File: src/rtl/train_sensor_frontend.sv
// Track-sensor front end: sync, debounce and prioritised rise-event issue for four sensors.
// Optional glitch counter output is enabled with SENSOR_GLITCH_CNT_EN.

module train_sensor_lane #(
    parameter int DB_CYCLES = 4
) (
    input  logic clk,
    input  logic rst_n,
    input  logic raw,
    output logic lvl,
    output logic rise
`ifdef SENSOR_GLITCH_CNT_EN
    ,
    output logic glitch
`endif
);
    localparam logic [3:0] DB_LAST = 4'(DB_CYCLES - 1);

    logic       sync1, sync2;
    logic [3:0] cnt;

    always_ff @(posedge clk or negedge rst_n) begin
        if (!rst_n) begin
            sync1 <= 1'b0;
            sync2 <= 1'b0;
            cnt   <= '0;
            lvl   <= 1'b0;
        end else begin
            sync1 <= raw;
            sync2 <= sync1;
            if (sync2 == lvl) begin
                cnt <= '0;
            end else if (cnt == DB_LAST) begin
                lvl <= sync2;
                cnt <= '0;
            end else begin
                cnt <= cnt + 4'd1;
            end
        end
    end

    // High on the edge where lvl is about to go 0->1.
    assign rise = sync2 & ~lvl & (cnt == DB_LAST);

`ifdef SENSOR_GLITCH_CNT_EN
    assign glitch = (sync2 == lvl) && (cnt != '0);
`endif

endmodule

module train_sensor_frontend #(
    parameter int DB_CYCLES = 4
) (
    input  logic       clk,
    input  logic       rst_n,
    input  logic [3:0] raw_sens,
    input  logic       hold,
    input  logic       clr_ovr,
    output logic       a,
    output logic       b,
    output logic       c,
    output logic       d,
    output logic [3:0] sens_lvl,
    output logic [3:0] pending,
    output logic       overrun
`ifdef SENSOR_GLITCH_CNT_EN
    ,
    output logic [7:0] glitch_cnt
`endif
);
    localparam int NUM_LANES = 4;

    logic [NUM_LANES-1:0] rise;
    logic [NUM_LANES-1:0] issue;
    logic                 ovr_set;

`ifdef SENSOR_GLITCH_CNT_EN
    logic [NUM_LANES-1:0] glitch;
    logic [8:0]           g_sum;

    train_sensor_lane #(.DB_CYCLES(DB_CYCLES)) u_lane [NUM_LANES-1:0] (
        .clk    (clk),
        .rst_n  (rst_n),
        .raw    (raw_sens),
        .lvl    (sens_lvl),
        .rise   (rise),
        .glitch (glitch)
    );

    always_comb begin
        g_sum = {1'b0, glitch_cnt};
        for (int i = 0; i < NUM_LANES; i++) g_sum = g_sum + 9'(glitch[i]);
    end

    always_ff @(posedge clk or negedge rst_n) begin
        if (!rst_n)              glitch_cnt <= '0;
        else if (clr_ovr)        glitch_cnt <= '0;
        else if (g_sum > 9'd255) glitch_cnt <= 8'd255;
        else                     glitch_cnt <= g_sum[7:0];
    end
`else
    train_sensor_lane #(.DB_CYCLES(DB_CYCLES)) u_lane [NUM_LANES-1:0] (
        .clk   (clk),
        .rst_n (rst_n),
        .raw   (raw_sens),
        .lvl   (sens_lvl),
        .rise  (rise)
    );
`endif

    // Lowest set bit of pending is the highest-priority sensor (a = bit0).
    assign issue   = hold ? '0 : (pending & (~pending + 4'd1));
    assign ovr_set = |(rise & pending & ~issue);

    always_ff @(posedge clk or negedge rst_n) begin
        if (!rst_n) begin
            pending      <= '0;
            {d, c, b, a} <= '0;
            overrun      <= 1'b0;
        end else begin
            pending      <= (pending & ~issue) | rise;
            {d, c, b, a} <= issue;
            if (ovr_set)      overrun <= 1'b1;
            else if (clr_ovr) overrun <= 1'b0;
        end
    end

endmodule

File: config.mk
export PLATFORM = asap7
export DESIGN_NAME = train_sensor_frontend
export DESIGN_NICKNAME = d
export VERILOG_FILES = /design/src/rtl/train_sensor_frontend.sv
export SDC_FILE = /design/constraint.sdc
export NUM_CORES = 1
export LEC_CHECK = 0
export BUFFER_PORTS_ARGS = -buffer_cell BUFx4_ASAP7_75t_R
export CORE_UTILIZATION = 60
export CORNER = BC
export DETAILED_ROUTE_END_ITERATION = 6
export PLACE_DENSITY = 0.93
export SETUP_SLACK_MARGIN = 15.0
export SYNTH_ARGS = -nofsm -noshare
export SYNTH_HDL_FRONTEND = slang
export SYNTH_HIERARCHICAL = 1
export SYNTH_MINIMUM_KEEP_SIZE = 0
export SYNTH_SLANG_ARGS = --single-unit
File: constraint.sdc
# times in ps, capacitances in fF
create_clock -name clk -period 374 [get_ports clk]
set_input_delay 74.8 -clock clk [delete_from_list [all_inputs] [get_ports clk]]
set_output_delay 74.8 -clock clk [all_outputs]
set_load 1 [all_outputs]
* After elaboration in Yosys (flattened, before gate mapping) *
Cells that the tools add are included.

storage, ports and cells
  input bits = 8
  latch bits = 0
  bits in writable memories = 0
  logic and storage cells = 75
  bits in read-only memories = 0
  output and inout port bits = 13
  flip-flop bits (word level) = 37
  memories = 0

cells by class
  shifts and indexed selects = 0
  multiplexer cells = 11
  divide/modulo/power cells = 0
  add/sub/neg operators = 5
  bitwise logic cells = 23
  reduce and logical (&&, ||, !) cells = 6
  equal/unequal tests = 8
  multipliers = 0
  order comparisons = 0

operators by type and width
  kind                                                             number
  4-bit two-way mux                                                9
  4-bit by 1-bit adder with 4-bit output, second input constant    5
  4-bit AND                                                        4
  4-bit by 2-bit == test with 1-bit output, second input constant  4
  1-bit AND                                                        8
  1-bit NOT                                                        8
  4-bit NOT                                                        2
  2-bit AND reduction                                              4
  1-bit == test                                                    4
  4-bit bitwise OR                                                 1
  4-bit OR reduction                                               1
  1-bit two-way mux                                                2
  2-bit nonzero test                                               1

* Logic depth before layout (Yosys ltp) *
Gate-level depths: netlist of run 1.

  word-level depth = 8
  gate-level depth with buffers = 5
  mapped depth without buffers = 5

* Cells and area by module *
Netlist of run 1, hierarchy kept.

modules (own cells, without submodules)
  module                 instances  area each (um2)  seq. area each (um2)  cells an instance
  train_sensor_lane      4          4.593            2.654                 28
  train_sensor_frontend  1          5.511            3.412                 37

* Least setup slack after synthesis of run 1 *
OpenSTA, ideal clock, no wires.

  path type = flip-flop to flip-flop
  start = register u_lane[0].cnt[0]
  end = register overrun
  arrival = 149.4 ps
  setup slack = 219.0 ps
  stages on the path, launching flop included = 6
  setup time = 5.6 ps
  clock period less this slack = 155.0 ps
  cells stage by stage = DFFASRHQNx1 NOR2x2 AND5x1 AO32x1 AO21x1 OR3x2

between the ends
  longest elaborated chain between the ends = 6
  elaborated cells on any way between the ends = 7
  those cells by class = eq/ne (1); mux (1); bitwise (3); reduce/logical (2)

ends and longest elaborated chain
  item                                                            RTL line  text
  from (decl)                                                     20        logic [3:0] cnt;
  from (signal assigned)                                          37        cnt <= cnt + 4'd1;
  4-bit by 2-bit == test with 1-bit output (*)                    43        assign rise = sync2 & ~lvl & (cnt == DB_LAST);
  1-bit AND (*)                                                   43
  named net rise[0]                                               73        logic [NUM_LANES-1:0] rise;
  4-bit AND (*) (2 in a row)                                      113       assign ovr_set = |(rise & pending & ~issue);
  4-bit OR reduction (*)                                          113
  1-bit two-way mux / 2-bit nonzero test (equally long branches)  --
  to (signal assigned)                                            119       overrun <= 1'b0;
  to (signal assigned)                                            123       if (ovr_set) overrun <= 1'b1;
  to (signal assigned)                                            124       else if (clr_ovr) overrun <= 1'b0;
  to (decl)                                                       65        output logic overrun

The timed path passes the listed nets; every way through them passes the cells marked *.
A chain may end at the register's enable or synchronous reset.

* Final worst setup path of run 1 *
  start = register pending[0]
  end = output pending[0]

RTL lines
  item                    RTL line  text
  from (decl)             64        output logic [3:0] pending,
  from (signal assigned)  121       pending <= (pending & ~issue) | rise;

No word-level cell between the ends.

==> impl_metrics.toml, run 1 <==
[critical_path]
r2r_end = "overrun"
critPathBufInv = 2
slowest_stage = "DFFASRHQNx1"
worstSetupEndpointType = "output port"
crit_chain = "INVx4, BUFx4"
critPathKind = "flip-flop to output port"
cp_top_family = "flip-flops"
rrSetupSlack_ps = 208
reg2reg_from = "u_lane[0]/cnt[0]"
crit_fanout = 6
start_kind = "flip-flop"
reg2reg_depth = 5
worstPathRequired_ps = 299
worstPathArrival_ps = 129
cpPeakStageDelay_ps = 58

[power]
p_int_mw = 0.289
p_per_area_nw_per_um2 = 14400
p_comb_frac = 0.313
p_sw_frac = 0.323
p_clk_frac = 0.252
ir_drop_uv = 5180
power_switching_mw = 0.138
total_power_mw = 0.427
p_leak_nw = 13.7
seq_power_share = 0.435

[synth]
netlist_area_um2 = 23.9
synth_seq_area_share = 0.587
synth_top_area_cell = "DFFASRHQNx1"
ys_seq_elements = 37
ys_warn_count = 36
syn_avg_cell_area_um2 = 0.160
syn_inst = 149
yosysUniqueCellTypes = 20
synth_top_area_frac = 0.587
synthTopCellsByArea = "DFFASRHQNx1, XOR2x2, INVx1"

[floorplanning]
dieHeight_um = 8.31
initial_core_util = 0.614
io_pins = 21
fp-row-count = 23
design.die.area_um2 = 69.0
core_area_um2 = 38.9
die_x_um = 8.31

[sta]
max_freq_mhz = 4900
fin_skew_ps = 3.19
final_max_slew_viol_count = 0
setup_viol = 0
max_slew_margin = 0.755
hold_violations = 0
hold_ws_ps = 31.5
setup_tns_ps = 0
period_share = 0.545
rsz0062_at_grt = "false"
worstMarginPinSlew_ps = 78.3
fin_crit_ps = 204

[clocking]
ctsHoldBuffers = 0
clk_latency_ps = 38
cts_root_buf = "BUFx2"
htreeDepth = 2
cts_buffers = 5
postCtsSetupRepairBufs = 0
ctsResizeCount = 0
cts_tree = "built"
clkTransAtPathRegs_ps = 25
clock-sinks = 37
cts_buffer_depth = 2

[drt]
vias = 1474
first_iter_violations = 25
first_pass_iters = 2
wire_per_inst_um = 1.41
wirelength_um = 359
avgViaCountPerCell = 5.78
ant_nets = 0
drcViolationCount = 0

[global_route]
grtUsageTotal = 0.0716
grt_pass1_wl_um = 615
grt_max_degree = 38
grt_overflow = 0
grt_pass1_vias = 1396

[layout]
final_layout_size_suffix_gt1_frac = 0.325
postLayoutCoreUtil = 0.761
antenna_cells = 0
nNetsFinal = 216
area.growth.synth_to_final_pct = 24.0

[job]
drv.max_cap_violation_count = 0

[min_path]
hold_path_depth = 1
hp-start = "u_lane[1]/sync1"
holdCritPathClass = "flip-flop to flip-flop"
whs_endpoint = "u_lane[1]/sync2"

[placed_design]
place_congestion = 0.529
hpwl_um = 280
port_buffers = 20

[status]
status = "complete, no violations"
==> cells by family (layout without fill, tap and decap cells) <==
group / Yosys count / count (layout) / share of synthesized area
buffers and inverters: 31 / 59 / 0.0623
DFF: 37 / 37 / 0.587
and+or+nand+nor: 46 / 46 / 0.190
xor gates and xnor gates: 8 / 8 / 0.0537
other: 5 / 37 / 0.00916
AOI/OAI and AO/OA: 22 / 22 / 0.0971
==> state kept, by name, indices dropped and copies added, names as in the netlist <==
| name | flops |
|---|---|
| u_lane/sync2 | 4 |
| u_lane/sync1 | 4 |
| pending | 4 |
| u_lane/lvl | 4 |
| c | 1 |
| d | 1 |
| a | 1 |
| overrun | 1 |
| b | 1 |
| u_lane/cnt | 16 |
==> final cells by class <==
cell class / instances / area (µm²)
sequential: 37 / 14.0
fill: 189 / 9.29
multi-input combinational: 76 / 8.15
timing repair buffer: 20 / 2.04
tie: 37 / 1.62
inverter: 31 / 1.49
tap: 46 / 1.34
clock buffer: 8 / 0.948
==> how the worst max path moves through the flow <==
stage | cells after the start | start | slack (ps) | to
2_1_floorplan | 5 | u_lane[0]/cnt[0] | 219 | overrun
3_3_place_gp | 4 | hold | 203 | overrun
3_5_place_dp | 4 | hold | 202 | overrun
4_1_cts | 2 | pending[0] | 171 | pending[0]
5_1_grt | 2 | pending[0] | 166 | pending[0]
6_report | 2 | pending[0] | 170 | pending[0]
==> metrics by stage <==
step	std cells	worst slack [ps]	cell area, µm²
2_1_floorplan	181	219	25.3
3_5_place_dp	247	202	28.7
5_1_grt	255	166	29.6
4_1_cts	255	171	29.6
6_report	255	170	29.6
3_3_place_gp	247	203	28.7
==> power groups by stage <==
stage	logic (mW)	clock network [mW]	registers (mW)
floorplan	0.101	0	0.186
global placement	0.131	0	0.188
detailed placement	0.134	0	0.190
CTS	0.134	0.109	0.186
global route	0.140	0.112	0.188
finish	0.134	0.108	0.186
==> metal layers <==
metal  vias to the layer above  global-route usage  routed length, µm
M7                           -                   0                  0
M6                           0                   0                  0
M5                           0              0.0243                 11
M4                          16              0.0299                 30
M3                          75               0.154                202
M2                         825               0.143                116
M1                         558                   -                  -
==> worst reg2reg max path: cells and delay by family, from the launching register on <==
kind | cells | stage delay (ps)
AO/OA/AOI/OAI | 2 | 38
flip-flops | 1 | 57
AND/OR/NAND/NOR | 3 | 68
==> cell usage after synthesis (all sizes together) <==
| cell type | instances |
|---|---|
| AND3 | 11 |
| TIEHI | 5 |
| AOI21 | 8 |
| DFFASRHQN | 37 |
| AO21 | 4 |
| OR2 | 1 |
| OA21 | 9 |
| AND4 | 4 |
| INV | 31 |
| AND5 | 4 |
| XOR2 | 8 |
| OR3 | 2 |
| AND2 | 8 |
| NOR2 | 11 |
| OR4 | 5 |
| AO32 | 1 |
==> layout by cell type, fill, tap and decap left out, drive strengths merged <==
cell type and n:
OA21 9, TIEHI 37, AND2 8, AND5 4, NOR2 11, AOI21 8
DFFASRHQN 37, OR4 5, XOR2 8, BUF 28, AND3 11, OR2 1
INV 31, AO21 4, AO32 1, OR3 2, AND4 4
No activity file was read; power rests on OpenSTA's default activity.
==> inputs of run 2 (changes only) <==
--- a/config.mk
+++ b/config.mk
@@ -6,10 +6,10 @@
 export NUM_CORES = 1
 export LEC_CHECK = 0
 export BUFFER_PORTS_ARGS = -buffer_cell BUFx4_ASAP7_75t_R
-export CORE_UTILIZATION = 60
+export CORE_UTILIZATION = 57
 export CORNER = BC
 export DETAILED_ROUTE_END_ITERATION = 6
-export PLACE_DENSITY = 0.93
+export PLACE_DENSITY = 0.9
 export SETUP_SLACK_MARGIN = 15.0
 export SYNTH_ARGS = -nofsm -noshare
 export SYNTH_HDL_FRONTEND = slang
==> constraint.sdc (replaced) <==
# times in ps, capacitances in fF
create_clock -name clk -period 190 [get_ports clk]
set_input_delay 38 -clock clk [delete_from_list [all_inputs] [get_ports clk]]
set_output_delay 38 -clock clk [all_outputs]
set_load 1 [all_outputs]
==> impl_metrics.toml, run 2 (synthesized netlist as in run 1, its figures left out) <==
[sta]
setup_viol = 0
rsz0062_at_grt = "false"
max_slew_margin = 0.799
period_share = 0.875
hold_violations = 0
setup_ws_ps = 23.8
setup_tns_ps = 0
worstMarginPinSlew_ps = 64.5
fin_crit_ps = 166
max_freq_mhz = 6020
fin_skew_ps = 4.39
final_max_slew_viol_count = 0

[layout]
nNetsFinal = 220
layout_common_cells = "DFFASRHQNx1, TIEHIx1, INVx1"
regMostFlops = "u_lane/cnt"
area.growth.synth_to_final_pct = 25.0
stdcell_area_um2 = 29.9
fillers = 178
largest_reg_flops = 16
final_layout_size_suffix_gt1_frac = 0.338
antenna_cells = 0

[floorplanning]
design.die.area_um2 = 71.8
core_area_um2 = 39.9
io_pins = 21
dieHeight_um = 8.47
fp-row-count = 23
initial_core_util = 0.598
die_x_um = 8.47

[clocking]
clk_latency_ps = 39
htreeDepth = 2
clkTransAtPathRegs_ps = 25
cts_buffer_depth = 2
cts_buffers = 5
cts_root_buf = "BUFx2"
ctsResizeCount = 0
cts_tree = "built"
clock-sinks = 37

[drt]
avgViaCountPerCell = 5.58
first_iter_violations = 63
drcViolationCount = 0
wire_per_inst_um = 1.33
wirelength_um = 345
vias = 1444
ant_nets = 0
first_pass_iters = 3

[min_path]
holdCritPathClass = "primary input to asynchronous set/reset pin"

[power]
p_per_area_nw_per_um2 = 28100
p_leak_nw = 13.8
ir_drop_uv = 8970

[placed_design]
place_congestion = 0.483
dpl-instance-area_um2 = 28.7
port_buffers = 20
place_ws_ps = 29.1
hpwl_um = 268

[critical_path]
reg2reg_from = "u_lane[0]/cnt[0]"
reg2reg_depth = 5
critPathKind = "flip-flop to output port"
cpPeakStageDelay_ps = 58
start_kind = "flip-flop"
slowest_stage = "DFFASRHQNx1"
crit_chain = "INVx4, BUFx4"
worstPathRequired_ps = 152
worstPathArrival_ps = 128
rrSetupSlack_ps = 25
r2r_end = "overrun"
worstSetupEndpointType = "output port"
crit_fanout = 6

[global_route]
grtUsageTotal = 0.0660
grt_pass1_wl_um = 576
grt_max_degree = 38
grt_pass1_vias = 1321
grt_overflow = 0

[status]
status = "complete, no violations"

[job]
drv.max_cap_violation_count = 0
-- run 2: cell count changes in the layout (fill, tap and decap cells not counted), sizes merged --
cell | before | now
BUF | 28 | 32
-- run 2: cell type report --
| class | count | area, µm² | share of cell area |
|---|---|---|---|
| Tie cell | 37 | 1.62 | 0.0542 |
| Multi-Input combinational cell | 76 | 8.15 | 0.273 |
| Sequential cell | 37 | 14.0 | 0.470 |
| Timing Repair Buffer | 24 | 2.33 | 0.0781 |
| Inverter | 31 | 1.49 | 0.0498 |
| Tap cell | 46 | 1.34 | 0.0449 |
| Clock buffer | 8 | 0.904 | 0.0303 |
-- run 2: worst max-delay path by stage --
| stage | from | to | depth (start not counted) |
|---|---|---|---|
| final | pending[0] | pending[0] | 2 |
| after global routing | pending[0] | pending[0] | 2 |
| after CTS | pending[0] | pending[0] | 2 |
| after detailed placement | u_lane[0]/cnt[0] | overrun | 5 |
| after global placement | u_lane[0]/cnt[0] | overrun | 5 |
| after floorplan | u_lane[0]/cnt[0] | overrun | 5 |
-- run 2: what timing repair did --
action | in CTS | in global routing
hold endpoints to repair | 0 | 4
hold buffers | 0 | 4
setup buffers | 0 | 0
-- run 2: critical path: cells and delay by family, from the launching register on --
family | cells | cell delay (ps)
buffers and inverters | 2 | 32
DFF | 1 | 58
-- run 2: where the power goes --
group          internal [mW]  switching (mW)
sequential             0.291          0.0741
clock                  0.113          0.0943
combinational          0.162           0.104
total                  0.565           0.272
-- run 2: per-layer routing --
layer / vias to the layer above / GRT usage / routed length, µm
M4: 10 / 0.0316 / 35
M5: 0 / 0.0225 / 8
M1: 566 / - / -
M3: 85 / 0.137 / 183
M7: - / 0 / 0
M6: 0 / 0 / 0
M2: 783 / 0.133 / 118
-- run 2: per-stage QoR --
stage	instances	hold WS (ps)	total power [mW]	utilization
floorplan	181	21.1	0.563	-
global placement	247	30.9	0.627	0.718
detailed placement	247	31.2	0.635	0.718
CTS	255	0.273	0.838	0.741
global route	259	6.05	0.861	0.748
finish	259	6.78	0.838	0.748
==> inputs of run 3 (changes only) <==
--- a/config.mk
+++ b/config.mk
@@ -13,6 +13,4 @@
 export SETUP_SLACK_MARGIN = 15.0
 export SYNTH_ARGS = -nofsm -noshare
 export SYNTH_HDL_FRONTEND = slang
-export SYNTH_HIERARCHICAL = 1
-export SYNTH_MINIMUM_KEEP_SIZE = 0
 export SYNTH_SLANG_ARGS = --single-unit
==> impl_metrics.toml, run 3 <==
[sta]
period_share = 0.871
hold_ws_ps = 7.21
fin_crit_ps = 165
max_freq_mhz = 6040
worstMarginPinSlew_ps = 70.5
final_max_slew_viol_count = 0
fin_skew_ps = 3.39
rsz0062_at_grt = "false"
hold_violations = 0
setup_viol = 0
setup_tns_ps = 0
max_slew_margin = 0.780

[critical_path]
worstSetupEndpointType = "output port"
start_kind = "flip-flop"
reg2reg_from = "u_lane[1].cnt[0]"
crit_fanout = 4
worstPathRequired_ps = 152
reg2reg_depth = 4
critPathKind = "flip-flop to output port"
worstPathArrival_ps = 127
rrSetupSlack_ps = 38
r2r_end = "overrun"

[synth]
netlist_area_um2 = 23.9
syn_avg_cell_area_um2 = 0.162
yosys-top-cells-count = "DFFASRHQNx1, INVx1, AND2x2, AND3x1, NOR2x1"
synth_top_area_cell = "DFFASRHQNx1"
yosys.area_share.adder = 0
yosysUniqueCellTypes = 24
synth_flop_cell = "DFFASRHQNx1"
synth_compound_area_frac = 0.0739
ys_warn_count = 1
synth_top_area_frac = 0.588
synth_xor_xnor_area_share = 0.0739
synth_simple_gate_area_frac = 0.199
yosysMostFrequentCell = "DFFASRHQNx1"
ys_async_sr_fraction = 1.00
syn_inst = 147
ys_seq_elements = 37
synthTopCellsByArea = "DFFASRHQNx1, XOR2x2, AND2x2"
synth_comb_area_leader = "simple AND/OR/NAND/NOR gates"
synth_seq_area_share = 0.588

[floorplanning]
design.die.area_um2 = 71.7
io_pins = 21
initial_core_util = 0.598
die_x_um = 8.47
core_area_um2 = 39.9
fp-row-count = 23
dieHeight_um = 8.47

[power]
p_clk_frac = 0.249
p_leak_nw = 13.9
p_per_area_nw_per_um2 = 28300
ir_drop_uv = 9520
p_int_mw = 0.575
seq_power_share = 0.416
power_switching_mw = 0.273
p_sw_frac = 0.322
p_comb_frac = 0.335

[layout]
area.growth.synth_to_final_pct = 25.5
regMostFlops = "u_lane.cnt"
final_layout_size_suffix_gt1_frac = 0.315
antenna_cells = 0
nNetsFinal = 220
largest_reg_flops = 16
finalNonFillerCells = 259
postLayoutCoreUtil = 0.751
layout_common_cells = "DFFASRHQNx1, TIEHIx1, INVx1"

[placed_design]
port_buffers = 20
place_congestion = 0.503
post-place-cells = 244
hpwl_um = 269

[global_route]
grt_pass1_vias = 1354
grt_overflow = 0
grt_pass1_wl_um = 591
grtUsageTotal = 0.0683
grt_max_degree = 38

[drt]
drcViolationCount = 0
first_iter_violations = 37
wirelength_um = 352
avgViaCountPerCell = 5.54
m2_length_um = 125
m3WireLength_um = 184
wire_per_inst_um = 1.36
first_pass_iters = 2
vias = 1435
ant_nets = 0
routed-wl-m4_um = 31

[clocking]
cts_tree = "built"
clkTransAtPathRegs_ps = 25
clock-sinks = 37
cts_buffers = 5
cts_buffer_depth = 2
htreeDepth = 2
clk_latency_ps = 38
cts_root_buf = "BUFx2"
ctsResizeCount = 0

[min_path]
holdCritPathClass = "primary input to asynchronous set/reset pin"

[job]
drv.max_cap_violation_count = 0

[status]
status = "complete, no violations"
-- run 3: layer usage --
layer | share of wire | up-vias | GRT usage
M7 | 0 | - | 0
M6 | 0 | 0 | 0
M2 | 0.36 | 792 | 0.141
M4 | 0.088 | 12 | 0.0294
M3 | 0.52 | 79 | 0.140
M1 | - | 552 | -
M5 | 0.028 | 0 | 0.0246
-- run 3: cell families after synthesis --
group                  after synthesis
other                                1
buffers and inverters               31
AO/OA/AOI/OAI                       16
XOR/XNOR                            11
AND/OR/NAND/NOR                     51
flip-flops                          37
-- run 3: worst max-delay path, stage by stage, from the launching register on --
cell	delay, ps
DFFASRHQNx1	53
INVx1	15
BUFx4	21
-- run 3: worst max path at each step --
stage / startpoint / cells past startpoint / slack, ps / end
6_report: pending[0] / 2 / 25 / pending[0]
5_1_grt: pending[0] / 2 / 18 / pending[0]
4_1_cts: pending[0] / 2 / 17 / pending[0]
3_5_place_dp: u_lane[1].cnt[0] / 4 / 43 / overrun
3_3_place_gp: u_lane[1].cnt[0] / 4 / 47 / overrun
2_1_floorplan: u_lane[1].cnt[0] / 4 / 48 / overrun
-- run 3: power groups by stage --
stage,Clock (mW),Combinational (mW),Sequential [mW]
2_1_floorplan,0,0.227,0.354
3_3_place_gp,0,0.267,0.359
3_5_place_dp,0,0.275,0.363
4_1_cts,0.213,0.280,0.354
5_1_grt,0.222,0.296,0.357
6_report,0.211,0.284,0.353
-- run 3: metrics by stage --
step	area [µm²]	worst slack (ps)	total power, mW
floorplan	25.4	48.5	0.581
finish	30.0	24.6	0.848
CTS	29.5	16.9	0.847
global placement	28.5	46.9	0.626
detailed placement	28.5	43.1	0.638
global route	30.0	18.3	0.875
-- run 3: repair_timing --
item	4_1_cts	5_1_grt
pin swaps	0	0
hold buffers	0	4
hold endpoints to repair	0	4
cloned	0	0
setup endpoints to repair	1	1
setup buffers	1	2
-- run 3: cell type report --
cell class,count,area (µm²)
clock buffer,8,0.948
inverter,26,1.15
tie,37,1.62
fill,190,9.94
multi-input combinational,78,8.28
sequential,37,14.0
timing repair buffer,27,2.60
tap,46,1.34
